**config.mk**
```make
export PLATFORM = asap7
export DESIGN_NAME = tm_lif_array_flat
export DESIGN_NICKNAME = d
export VERILOG_FILES = /design/src/rtl/tm_lif_pkg.sv /design/src/rtl/tm_lif_array_if.sv /design/src/rtl/lif_update_unit.sv /design/src/rtl/tm_lif_array.sv /design/src/flat_wrapper.sv
export SDC_FILE = /design/constraint.sdc
export NUM_CORES = 1
export LEC_CHECK = 0
export BUFFER_PORTS_ARGS = -buffer_cell BUFx4_ASAP7_75t_R
export CAP_MARGIN = 10
export CORE_UTILIZATION = 40
export CORNER = TC
export DETAILED_ROUTE_END_ITERATION = 10
export HOLD_SLACK_MARGIN = 3.0
export PLACE_DENSITY = 0.62
export SLEW_MARGIN = 0
export SYNTH_ARGS = -nofsm -noshare
export SYNTH_HDL_FRONTEND = slang
export SYNTH_HIERARCHICAL = 1
export SYNTH_MINIMUM_KEEP_SIZE = 0
export SYNTH_SLANG_ARGS = --single-unit
```
**constraint.sdc**
```tcl
# times in ps, capacitances in fF
create_clock -name clk -period 640 [get_ports clk]
set_input_delay 32 -clock clk [delete_from_list [all_inputs] [get_ports clk]]
set_output_delay 32 -clock clk [all_outputs]
set_load 5 [all_outputs]
```
**src/rtl/tm_lif_pkg.sv**
```systemverilog
// Shared helpers and defaults for the time-multiplexed LIF neuron array.
// The refractory feature is enabled by defining TM_LIF_REFRACTORY_EN.
package tm_lif_pkg;

    localparam int N_DEF           = 8;
    localparam int W_DEF           = 8;
    localparam int THRESH_INIT_DEF = 127;

    // Bits needed to index `value` entries; never less than one bit.
    function automatic int clog2(input int value);
        int r;
        r = 0;
        for (int i = 0; i < 31; i++) begin
            if ((32'sd1 <<< i) < value) begin
                r = i + 1;
            end else begin
                r = r;
            end
        end
        return (r == 0) ? 1 : r;
    endfunction

    // Unsigned add of two w-bit operands, clamped to 2^w-1 instead of wrapping.
    function automatic logic [31:0] sat_add(input logic [31:0] a, input logic [31:0] b,
                                            input int w);
        logic [32:0] sum;
        logic [32:0] max;
        sum = {1'b0, a} + {1'b0, b};
        max = (33'd1 << w) - 33'd1;
        if (sum > max) begin
            return max[31:0];
        end else begin
            return sum[31:0];
        end
    endfunction

endpackage

```
**src/rtl/tm_lif_array_if.sv**
```systemverilog
// Bus bundle between the neuron array, its current source/configurator and the spike consumer.
interface tm_lif_array_if #(
    parameter int N = tm_lif_pkg::N_DEF,
    parameter int W = tm_lif_pkg::W_DEF
) ();
    localparam int SW = tm_lif_pkg::clog2(N);

    logic          en;
    logic [W-1:0]  current;
    logic          cfg_we;
    logic [SW-1:0] cfg_addr;
    logic [W-1:0]  cfg_data;
    logic [SW-1:0] slot;
    logic [N-1:0]  spike;
    logic          out_valid;
    logic [SW-1:0] out_slot;
    logic [W-1:0]  state;
    logic          frame_done;

    modport master (
        output en, current, cfg_we, cfg_addr, cfg_data,
        input  slot, spike, out_valid, out_slot, state, frame_done
    );

    modport slave (
        input  en, current, cfg_we, cfg_addr, cfg_data,
        output slot, spike, out_valid, out_slot, state, frame_done
    );
endinterface

```
**src/rtl/lif_update_unit.sv**
```systemverilog
// Combinational leak/integrate/fire step for one neuron visit.
// Refractory ports exist only when TM_LIF_REFRACTORY_EN is defined.
module lif_update_unit
    import tm_lif_pkg::*;
#(
    parameter int W          = W_DEF,
    parameter int LEAK_SHIFT = 1
`ifdef TM_LIF_REFRACTORY_EN
    ,parameter int REFRAC_VISITS = 2
    ,parameter int RCW           = 2
`endif
) (
    input  logic [W-1:0]   i_v,
    input  logic [W-1:0]   i_current,
    input  logic [W-1:0]   i_thr,
`ifdef TM_LIF_REFRACTORY_EN
    input  logic [RCW-1:0] i_rc,
    output logic [RCW-1:0] o_rc_next,
`endif
    output logic [W-1:0]   o_v_next,
    output logic           o_fire
);
    logic [W-1:0] w_leaked;
    logic [W-1:0] w_sum;

    // Leak, saturating integrate and threshold compare.
    always_comb begin
        w_leaked = i_v >> LEAK_SHIFT;
        w_sum    = W'(sat_add(32'(i_current), 32'(w_leaked), W));
`ifdef TM_LIF_REFRACTORY_EN
        if (i_rc != RCW'(0)) begin
            o_fire    = 1'b0;
            o_v_next  = '0;
            o_rc_next = i_rc - RCW'(1);
        end else begin
            o_fire    = (w_sum >= i_thr);
            o_v_next  = o_fire ? '0 : w_sum;
            o_rc_next = o_fire ? RCW'(REFRAC_VISITS) : RCW'(0);
        end
`else
        o_fire   = (w_sum >= i_thr);
        o_v_next = o_fire ? '0 : w_sum;
`endif
    end
endmodule

```
**src/rtl/tm_lif_array.sv**
```systemverilog
// Array of N LIF neurons sharing one update unit, visited round-robin on enabled cycles.
// Optional per-neuron refractory counters: define TM_LIF_REFRACTORY_EN.
module tm_lif_array
    import tm_lif_pkg::*;
#(
    parameter int N           = N_DEF,
    parameter int W           = W_DEF,
    parameter int LEAK_SHIFT  = 1,
    parameter int THRESH_INIT = THRESH_INIT_DEF
`ifdef TM_LIF_REFRACTORY_EN
    ,parameter int REFRAC_VISITS = 2
`endif
) (
    input logic          clk,
    input logic          rst_n,
    tm_lif_array_if.slave bus
);
    localparam int SW = clog2(N);
`ifdef TM_LIF_REFRACTORY_EN
    localparam int RCW = clog2(REFRAC_VISITS + 1);
    logic [RCW-1:0] r_rc [N];
    logic [RCW-1:0] w_rc_next;
`endif

    logic [W-1:0]  r_v   [N];
    logic [W-1:0]  r_thr [N];
    logic [SW-1:0] r_slot;
    logic [N-1:0]  r_spike;
    logic          r_out_valid;
    logic [SW-1:0] r_out_slot;
    logic [W-1:0]  r_state;
    logic          r_frame_done;
    logic [W-1:0]  w_v_next;
    logic          w_fire;
    logic          w_last;

    assign w_last = (r_slot == SW'(N - 1));

    lif_update_unit #(
        .W          (W),
        .LEAK_SHIFT (LEAK_SHIFT)
`ifdef TM_LIF_REFRACTORY_EN
        ,.REFRAC_VISITS (REFRAC_VISITS)
        ,.RCW           (RCW)
`endif
    ) u_update (
        .i_v       (r_v[r_slot]),
        .i_current (bus.current),
        .i_thr     (r_thr[r_slot]),
`ifdef TM_LIF_REFRACTORY_EN
        .i_rc      (r_rc[r_slot]),
        .o_rc_next (w_rc_next),
`endif
        .o_v_next  (w_v_next),
        .o_fire    (w_fire)
    );

    // Threshold table; the update reads the pre-write value in a collision cycle.
    always_ff @(posedge clk or negedge rst_n) begin
        if (!rst_n) begin
            for (int i = 0; i < N; i++) r_thr[i] <= W'(THRESH_INIT);
        end else if (bus.cfg_we && (32'(bus.cfg_addr) < N)) begin
            r_thr[bus.cfg_addr] <= bus.cfg_data;
        end else begin
            r_thr <= r_thr;
        end
    end

    // Membrane state, visit counter and registered result outputs.
    always_ff @(posedge clk or negedge rst_n) begin
        if (!rst_n) begin
            for (int i = 0; i < N; i++) r_v[i] <= '0;
`ifdef TM_LIF_REFRACTORY_EN
            for (int i = 0; i < N; i++) r_rc[i] <= '0;
`endif
            r_slot       <= '0;
            r_spike      <= '0;
            r_out_valid  <= 1'b0;
            r_out_slot   <= '0;
            r_state      <= '0;
            r_frame_done <= 1'b0;
        end else if (bus.en) begin
            r_v[r_slot]     <= w_v_next;
`ifdef TM_LIF_REFRACTORY_EN
            r_rc[r_slot]    <= w_rc_next;
`endif
            r_spike[r_slot] <= w_fire;
            r_slot          <= w_last ? SW'(0) : r_slot + SW'(1);
            r_out_valid     <= 1'b1;
            r_out_slot      <= r_slot;
            r_state         <= w_v_next;
            r_frame_done    <= w_last;
        end else begin
            r_out_valid  <= 1'b0;
            r_frame_done <= 1'b0;
        end
    end

    assign bus.slot       = r_slot;
    assign bus.spike      = r_spike;
    assign bus.out_valid  = r_out_valid;
    assign bus.out_slot   = r_out_slot;
    assign bus.state      = r_state;
    assign bus.frame_done = r_frame_done;
endmodule

```
**src/flat_wrapper.sv**
```systemverilog
// flat-port wrapper written by rule: the top's interface ports become plain ports
module tm_lif_array_flat import tm_lif_pkg::*;
#(
    parameter int N           = N_DEF,
    parameter int W           = W_DEF,
    parameter int LEAK_SHIFT  = 1,
    parameter int THRESH_INIT = THRESH_INIT_DEF

)
  (clk, rst_n, bus_en, bus_current, bus_cfg_we, bus_cfg_addr, bus_cfg_data, bus_slot, bus_spike, bus_out_valid, bus_out_slot, bus_state, bus_frame_done);
  tm_lif_array_if #(.N(N), .W(W)) bus_i ();
  input logic clk;
  input logic rst_n;
  input wire logic [$bits(bus_i.en)-1:0] bus_en;
  input wire logic [$bits(bus_i.current)-1:0] bus_current;
  input wire logic [$bits(bus_i.cfg_we)-1:0] bus_cfg_we;
  input wire logic [$bits(bus_i.cfg_addr)-1:0] bus_cfg_addr;
  input wire logic [$bits(bus_i.cfg_data)-1:0] bus_cfg_data;
  output wire logic [$bits(bus_i.slot)-1:0] bus_slot;
  output wire logic [$bits(bus_i.spike)-1:0] bus_spike;
  output wire logic [$bits(bus_i.out_valid)-1:0] bus_out_valid;
  output wire logic [$bits(bus_i.out_slot)-1:0] bus_out_slot;
  output wire logic [$bits(bus_i.state)-1:0] bus_state;
  output wire logic [$bits(bus_i.frame_done)-1:0] bus_frame_done;
  assign bus_i.en = bus_en;
  assign bus_i.current = bus_current;
  assign bus_i.cfg_we = bus_cfg_we;
  assign bus_i.cfg_addr = bus_cfg_addr;
  assign bus_i.cfg_data = bus_cfg_data;
  assign bus_slot = bus_i.slot;
  assign bus_spike = bus_i.spike;
  assign bus_out_valid = bus_i.out_valid;
  assign bus_out_slot = bus_i.out_slot;
  assign bus_state = bus_i.state;
  assign bus_frame_done = bus_i.frame_done;
  tm_lif_array #(.N(N), .W(W), .LEAK_SHIFT(LEAK_SHIFT), .THRESH_INIT(THRESH_INIT)) u_core (.clk(clk), .rst_n(rst_n), .bus(bus_i));
endmodule
```
==> out/results.ini, run 1 <==
[timing]
rsz0062_at_grt=no
finalSetupViolations=0
relSlewSlack_pct=19.3
max_freq_mhz=1610
layout_min_cycle_time_ps=619
finalSetupTns_ps=0
tightest_slew_ps=258
finalClockSkew_ps=8.47
fin_crit_sh_pct=96.8
finalMaxSlewViolations=0
final-hold-violation-count=0

[cells_and_area]
multi_input_area_um2=56.7
fill_cells=1500
drive_above_1_share_pct=26.3
nNetsFinal=1026
mostFrequentLayoutCells=144 x DFFASRHQNx1, 144 x TIEHIx1, 117 x AO21x1
seq_area_um2=54.6
area_growth_pct=12.1
fin_util_pct=45.6
antenna_cells=0

[placed_design]
portBuffers=46
dp_hpwl_mm=1.65
finalWeightedCongestion=0.572

[setup_path]
crit_arrival_ps=694
worstSetupPathType=flop to flop
end_kind=flop
cp.required_ps=715
worstPathMaxFanout=15
cp-start-kind=flop

[logic_synthesis]
synth_area_um2=122
ys_warn_count=34
synthesis.instances=832
avgSynthCellArea_um2=0.147

[route]
drc=0
ant_nets=0
vias=8060
finalWirelength_mm=2.49
drt_first_pass_iters=4
routed_via_density=7.06
dr.first_iter.drc_count=170
wl_per_cell_um=2.19

[floorplanning]
die_x_um=19.5
core_area_um2=301
io_pins=47
rows=64
start_util_pct=40.6
die_h_um=19.5
dieArea_um2=380

[clocking]
clkTransAtPathRegs_ps=15
insertion_delay_ps=86
postCtsSetupBuffers=0
htree_levels=4
numClockSinks=144
cts_tree=built
cts-root-buf=BUFx4
clk_path_buf_depth=2
cts_made_buffers=17

[grt]
grt-ovfl-total=0
grt_max_degree=82
grt_pass1_vias=7043
grt_pass1_wl_mm=3.85
grt_use_total_pct=8.01

[min_path]
hp-class=input port to flop

[job]
cap_viol_max_count=0

[outcome]
run_status=completed

-- path summary, 6_finish.rpt --
| kind | start | endpoint | slack [ps] | depth (start not counted) |
|---|---|---|---|---|
| worst max-delay path | u_core/bus.slot[2]$_DFFE_PN0P_ | u_core/bus.state[4]$_DFFE_PN0P_ | 21 | 15 |
| worst min-delay path | bus_cfg_addr[2] | u_core/r_thr[34]$_DFFE_PN1P_ | 10 | 3 |
| worst max register to register | u_core/bus.slot[2]$_DFFE_PN0P_ | u_core/bus.state[4]$_DFFE_PN0P_ | 21 | 15 |
| worst min register to register | u_core/bus.slot[1]$_DFFE_PN0P_ | u_core/bus.out_slot[1]$_DFFE_PN0P_ | 70 | 2 |
| max in group asynchronous | rst_n | u_core/r_thr[50]$_DFFE_PN1P_ | 440 | 5 |
| min in group asynchronous | rst_n | u_core/r_thr[38]$_DFFE_PN1P_ | 14 | 4 |
-- repair_timing --
| action | 4_1_cts | 5_1_grt |
|---|---|---|
| resized for setup | 0 | 8 |
| endpoints found under the setup margin | 0 | 7 |
| hold endpoints to repair | 114 | 0 |
| hold buffers | 22 | 0 |
-- cell type report --
class | count | area share [%]
multi-input cells | 546 | 41.3
repair buffers | 80 | 5.65
inverters | 69 | 2.27
tie cells | 144 | 4.59
well taps | 128 | 2.72
clock inverters | 3 | 0.170
flip-flops and latches | 144 | 39.7
clock buffers | 27 | 3.55
-- worst max-delay path, cell delays in order, from the launching register on --
cell         delay (ps)
DFFASRHQNx1          70
BUFx6f               31
NOR2x2               29
OA211x2              48
OR4x1                53
NAND2x1              25
FAx1                 29
XOR2x2               46
XNOR2x2              30
NOR2x1               15
OR5x1                46
AO22x1               28
AO221x2              45
AO32x2               57
AND2x2               29
AO21x1               21
-- through the flow --
stage	std cells	cell area [um2]	worst slack (ps)	hold WS (ps)
floorplan	975	129	48.7	5.33
global placement	1089	131	17.6	60.7
detailed placement	1089	131	12.4	60.6
CTS	1141	137	6.00	8.44
global route	1141	137	5.09	4.34
finish	1141	137	20.7	9.97
-- state kept, by name (all words and copies together) (netlist names) --
name	flops
u_core/r_thr	64
u_core/bus.out_valid	1
u_core/bus.slot	3
u_core/bus.out_slot	3
u_core/r_v	56
u_core/bus.state	8
u_core/bus.spike	8
u_core/bus.frame_done	1
-- per-layer routing --
layer  vias up  global-route usage (%)  wire length (um)
M7           -                       0                 0
M3         363                    16.2              1260
M4          44                    1.90               160
M1        3004                       -                 -
M2        4649                    19.5              1030
M6           0                       0                 0
M5           0                    1.53                43
Power of run 1 is not shown: default switching activity piles up to over one toggle a cycle in this logic, so the estimate is an artifact.
==> run 2: changes to the inputs <==
- SYNTH_HIERARCHICAL: 1 -> not set
- SYNTH_MINIMUM_KEEP_SIZE: 0 -> not set
==> run 2 against run 1 <==
Against the previous run: sequential cell count unchanged; worst hold slack worse by 1.1 ps; setup slack improved by 22 ps; fmax is 3.7% higher; critical path type unchanged; final cell count decreased by 3.9%.
==> out/results.ini, run 2 <==
[outcome]
run_status=completed

[floorplanning]
dieArea_um2=369
die_x_um=19.2
io_pins=47
rows=63
core_area_um2=292
start_util_pct=40.6
die_h_um=19.2

[grt]
grt-ovfl-total=0
grt_pass1_vias=6878
grt_pass1_wl_mm=3.92
grt_use_total_pct=8.52
grt_max_degree=62

[timing]
layout_min_cycle_time_ps=597
final-hold-violation-count=0
tightest_slew_ps=199
whs_ps=8.82
rsz0062_at_grt=no
finalSetupTns_ps=0
finalSetupViolations=0
finalClockSkew_ps=5.83
layout_setup_ws_ps=43.0
max_freq_mhz=1670
relSlewSlack_pct=37.7
fin_crit_sh_pct=93.3
finalMaxSlewViolations=0

[cells_and_area]
largest_reg_flops=64
fill_cells=1543
antenna_cells=0
instances_no_fill=1096
top_regs=u_core.r_thr: 64 flops, u_core.r_v: 56 flops
multi_input_area_um2=54.7
seq_area_um2=54.6
mostFrequentLayoutCells=144 x DFFASRHQNx1, 144 x TIEHIx1, 96 x NAND2x1
nNetsFinal=982
area_growth_pct=13.4
drive_above_1_share_pct=27.2
postLayoutCellArea_um2=135
regMostFlops=u_core.r_thr

[pwr]
combPwrFrac_pct=63.7
p_per_area_nw_per_um2=13800
p_int_mw=0.974
p_sw_mw=0.885
clockPowerShare_pct=13.8
power.leakage_nw=85.5
ir_drop_uv=5790
switching_share_pct=47.6
power_frac_seq_pct=22.5

[placed_design]
dp_hpwl_mm=1.66
portBuffers=46
dp_slack_ps=58.7
placed_cells=1044
placed_area_um2=128
finalWeightedCongestion=0.582

[logic_synthesis]
async_flop_share_pct=100
seq_area_frac_synth_pct=46.0
yosys.area.top_type=DFFASRHQNx1
avgSynthCellArea_um2=0.152
yosys.cell_types.count=42
synth_most_common_cell=DFFASRHQNx1
ys_warn_count=1
synth_top_cell_area_share_pct=46.0
synthFlopType=DFFASRHQNx1
ys_ff_latch=144
synth_commonest_cells=144 x DFFASRHQNx1, 96 x NAND2x1, 92 x AO21x1, 64 x OAI22x1, 55 x NOR2x1
synthesis.instances=780
synth_area_um2=119
synthTopCellsByArea=DFFASRHQNx1 46%, OAI22x1 7.9%, NAND2x1 7.1%

[clocking]
clkTransAtPathRegs_ps=17
numClockSinks=144
clk_path_buf_depth=2
ctsResizeCount=0
htree_levels=4
cts_made_buffers=17
insertion_delay_ps=86
cts-root-buf=BUFx4
cts_tree=built
postCtsSetupBuffers=0
hold_buffers=21

[route]
routed_via_density=7.33
wl_per_cell_um=2.31
drc=0
finalWirelength_mm=2.53
ant_nets=0
drt_first_pass_iters=4
vias=8031
dr.first_iter.drc_count=244

[setup_path]
worstSetupPathType=flop to flop
worstPathMaxFanout=61
cp.required_ps=699
crit_arrival_ps=656
r2r_slack_ps=43
crit_start=u_core.bus.slot[1]$_DFFE_PN0P_
reg2reg_from=u_core.bus.slot[1]$_DFFE_PN0P_
end_kind=flop
cp-start-kind=flop

[min_path]
hp-class=input port to flop
hp-start=bus_en

[job]
cap_viol_max_count=0

==> run 2: cell types whose count changed in the layout (fill, tap and decap cells not counted), moves of 13 or more <==
cell      previous run  this run
AOI211x1            32         4
OR4x1               20         4
NOR2x1             102        55
OA211x2             33        11
AO21x1             117        92
OAI22x1              1        64
INVx1               66        47
NAND2x1             69        96
OR2x2                4        17
==> run 2: logic make-up (layout without fill, tap and decap cells) <==
| kind of cell | count (synthesis) | in the layout | share of synthesized area (%) |
|---|---|---|---|
| and+or+nand+nor | 251 | 251 | 19.0 |
| xor gates and xnor gates | 12 | 12 | 1.66 |
| AOI/OAI and AO/OA | 248 | 248 | 24.4 |
| other | 1 | 144 | 0.0369 |
| adders and majority gates | 9 | 9 | 1.06 |
| DFF | 144 | 144 | 46.0 |
| buffers and inverters | 115 | 162 | 7.85 |
==> run 2: final timing paths <==
| check | cells past startpoint | end |
|---|---|---|
| max in group asynchronous | 4 | u_core.r_thr[30]$_DFFE_PN1P_ |
| min reg2reg | 1 | u_core.r_v[30]$_DFFE_PN0P_ |
| max reg2reg | 15 | u_core.r_v[50]$_DFFE_PN0P_ |
| min in group asynchronous | 3 | u_core.r_thr[28]$_DFFE_PN1P_ |
| max | 15 | u_core.r_v[50]$_DFFE_PN0P_ |
| min | 3 | u_core.bus.state[7]$_DFFE_PN0P_ |
==> run 2: power groups by stage <==
stage / combinational [mW] / clock, mW / sequential, mW
floorplan: 1.21 / 0 / 0.412
global placement: 1.18 / 0 / 0.423
detailed placement: 1.18 / 0 / 0.423
CTS: 1.19 / 0.259 / 0.418
global route: 1.23 / 0.267 / 0.423
finish: 1.18 / 0.257 / 0.417
==> run 2: area by class of cell <==
cell class	instances	area share, %
multi-input cells	520	40.7
flip-flops and latches	144	40.6
repair buffers	82	5.92
tie cells	144	4.68
clock buffers	22	3.14
well taps	126	2.73
inverters	49	1.63
clock inverters	9	0.661
==> run 2: metrics by stage <==
step                power [mW]  utilization [%]
finish                    1.86             46.1
floorplan                 1.63                -
CTS                       1.86             46.1
detailed placement        1.60             43.8
global placement          1.60             43.8
global route              1.92             46.1
==> run 2: metal layers <==
layer	wire length (um)	vias to the layer above	GRT usage [%]
M1	-	2877	-
M2	1040	4656	21.1
M3	1260	454	16.9
M4	192	44	1.98
M5	38	0	1.67
M6	0	0	0
M7	0	-	0
==> run 2: worst max-delay path: stages (launching register included) <==
cell and delay, ps:
DFFASRHQNx1 69, BUFx10 49, NAND2x1 15, OA211x2 43
OR3x1 31, AND3x2 23, FAx1 29, MAJx2 35
AO221x1 30, NAND2x1 13, XNOR2x1 25, OR2x6 37
AO21x1 25, AO22x2 57, BUFx6f 45, OAI22x1 22
(Power assumes the default switching activity.)
==> run 3: changes to the inputs <==
- CORE_UTILIZATION: 40 -> 30
- PLACE_DENSITY: 0.62 -> 0.51
==> run 3 against run 2 <==
Against the previous run: final cell count grew 2.1%; utilization shrank 11 points; first-iteration DRC count shrank 25%; critical path depth is the same; sequential cell count is the same; final area grew 0.51%; fmax grew 0.84%; critical path type unchanged; highest routed layer unchanged.
==> out/results.ini, run 3 (synthesis gave the netlist of run 2 again) <==
[route]
wl_m4_um=176
drt_first_pass_iters=4
drt-m2-wl_mm=1.20
wl_per_cell_um=2.47
finalWirelength_mm=2.77
wl_m3_mm=1.35
drc=0
routed_via_density=7.11
vias=7955
dr.first_iter.drc_count=182
ant_nets=0

[setup_path]
crit_arrival_ps=656
cp.required_ps=704
end_kind=flop
worstSetupPathType=flop to flop
worstPathMaxFanout=55
cp-start-kind=flop

[placed_design]
placed_cells=1065
dp_hpwl_mm=1.81
dp_slack_ps=67.1
portBuffers=46
finalWeightedCongestion=0.566

[grt]
grt_max_degree=73
grt_pass1_vias=6918
grt-ovfl-total=0
grt_use_total_pct=7.05
grt_pass1_wl_mm=4.19

[cells_and_area]
top_regs=u_core.r_thr: 64 flops, u_core.r_v: 56 flops
drive_above_1_share_pct=27.4
antenna_cells=0
area_growth_pct=14.0
mostFrequentLayoutCells=144 x DFFASRHQNx1, 144 x TIEHIx1, 96 x NAND2x1
largest_reg_flops=64
fin_util_pct=34.6
multi_input_area_um2=54.7
nNetsFinal=984
seq_area_um2=54.6
fill_cells=1856
regMostFlops=u_core.r_thr
instances_no_fill=1119

[floorplanning]
start_util_pct=30.4
rows=73
io_pins=47
core_area_um2=391
die_x_um=21.9
die_h_um=21.9
dieArea_um2=479

[clocking]
cts_tree=built
clkTransAtPathRegs_ps=16
cts-root-buf=BUFx4
ctsResizeCount=0
hold_buffers=21
postCtsSetupBuffers=0
insertion_delay_ps=86
numClockSinks=144
htree_levels=4
clk_path_buf_depth=2
cts_made_buffers=17

[outcome]
run_status=completed

[timing]
layout_setup_ws_ps=48.0
finalMaxSlewViolations=0
tightest_slew_ps=207
finalSetupViolations=0
relSlewSlack_pct=35.4
finalSetupTns_ps=0
max_freq_mhz=1690
final-hold-violation-count=0
rsz0062_at_grt=no
layout_min_cycle_time_ps=592
finalClockSkew_ps=6.43
fin_crit_sh_pct=92.5

[pwr]
p_sw_mw=0.892
switching_share_pct=48.4
p_per_area_nw_per_um2=13600
ir_drop_uv=8610
power.leakage_nw=85.2
finalPower_mw=1.84
p_int_mw=0.952
combPwrFrac_pct=63.7
clockPowerShare_pct=13.7
power_frac_seq_pct=22.6

[min_path]
hp-class=input port to async pin

[job]
cap_viol_max_count=0

run 3: power groups by stage:
stage / sequential, mW / combinational [mW] / clock [mW]
finish: 0.417 / 1.17 / 0.253
global route: 0.422 / 1.23 / 0.265
CTS: 0.418 / 1.18 / 0.257
detailed placement: 0.422 / 1.18 / 0
global placement: 0.423 / 1.18 / 0
floorplan: 0.412 / 1.21 / 0
run 3: worst max-delay path, cell delays in order (launching register included):
cell and delay, ps:
DFFASRHQNx1 78, BUFx3 43, NAND2x1 18, OA211x2 33, OR3x1 19, AND3x2 34, FAx1 26, MAJx2 36
AO221x1 33, NAND2x1 18, XNOR2x1 26, OR2x6 34, AO21x1 22, AO22x2 25, BUFx6f 48, OA21x2 44
run 3: path summary, 6_finish.rpt:
kind / slack, ps / startpoint / cells past startpoint / to
min in group clk: 13 / bus_cfg_addr[0] / 3 / u_core.r_thr[11]$_DFFE_PN1P_
max in group asynchronous: 513 / rst_n / 4 / u_core.r_thr[4]$_DFFE_PN1P_
worst min-delay path: 6 / rst_n / 4 / u_core.bus.frame_done$_DFF_PN0_
worst min register to register: 56 / u_core.r_v[31]$_DFFE_PN0P_ / 1 / u_core.r_v[31]$_DFFE_PN0P_
worst max-delay path: 48 / u_core.bus.slot[1]$_DFFE_PN0P_ / 15 / u_core.bus.spike[3]$_DFFE_PN0P_
worst max register to register: 48 / u_core.bus.slot[1]$_DFFE_PN0P_ / 15 / u_core.bus.spike[3]$_DFFE_PN0P_
run 3: routing by layer:
layer / track usage [%] / vias up / share of wire [%]
M7: 0 / - / 0
M6: 0 / 0 / 0
M5: 1.32 / 0 / 1.4
M4: 1.61 / 38 / 6.4
M3: 13.6 / 381 / 49
M2: 18.1 / 4654 / 43
M1: - / 2882 / -
run 3: stage by stage:
stage | area (um2) | hold WS (ps)
3_5_place_dp | 128 | 49.7
5_1_grt | 135 | 7.03
3_3_place_gp | 128 | 48.5
4_1_cts | 135 | 5.56
6_report | 135 | 5.51
2_1_floorplan | 125 | 5.33
run 3: area by class of cell:
| class | count | area share [%] |
|---|---|---|
| clock buffers | 22 | 3.05 |
| clock inverters | 10 | 0.820 |
| inverters | 49 | 1.62 |
| multi-input cells | 520 | 40.5 |
| flip-flops and latches | 144 | 40.4 |
| well taps | 146 | 3.15 |
| tie cells | 144 | 4.66 |
| repair buffers | 84 | 5.88 |
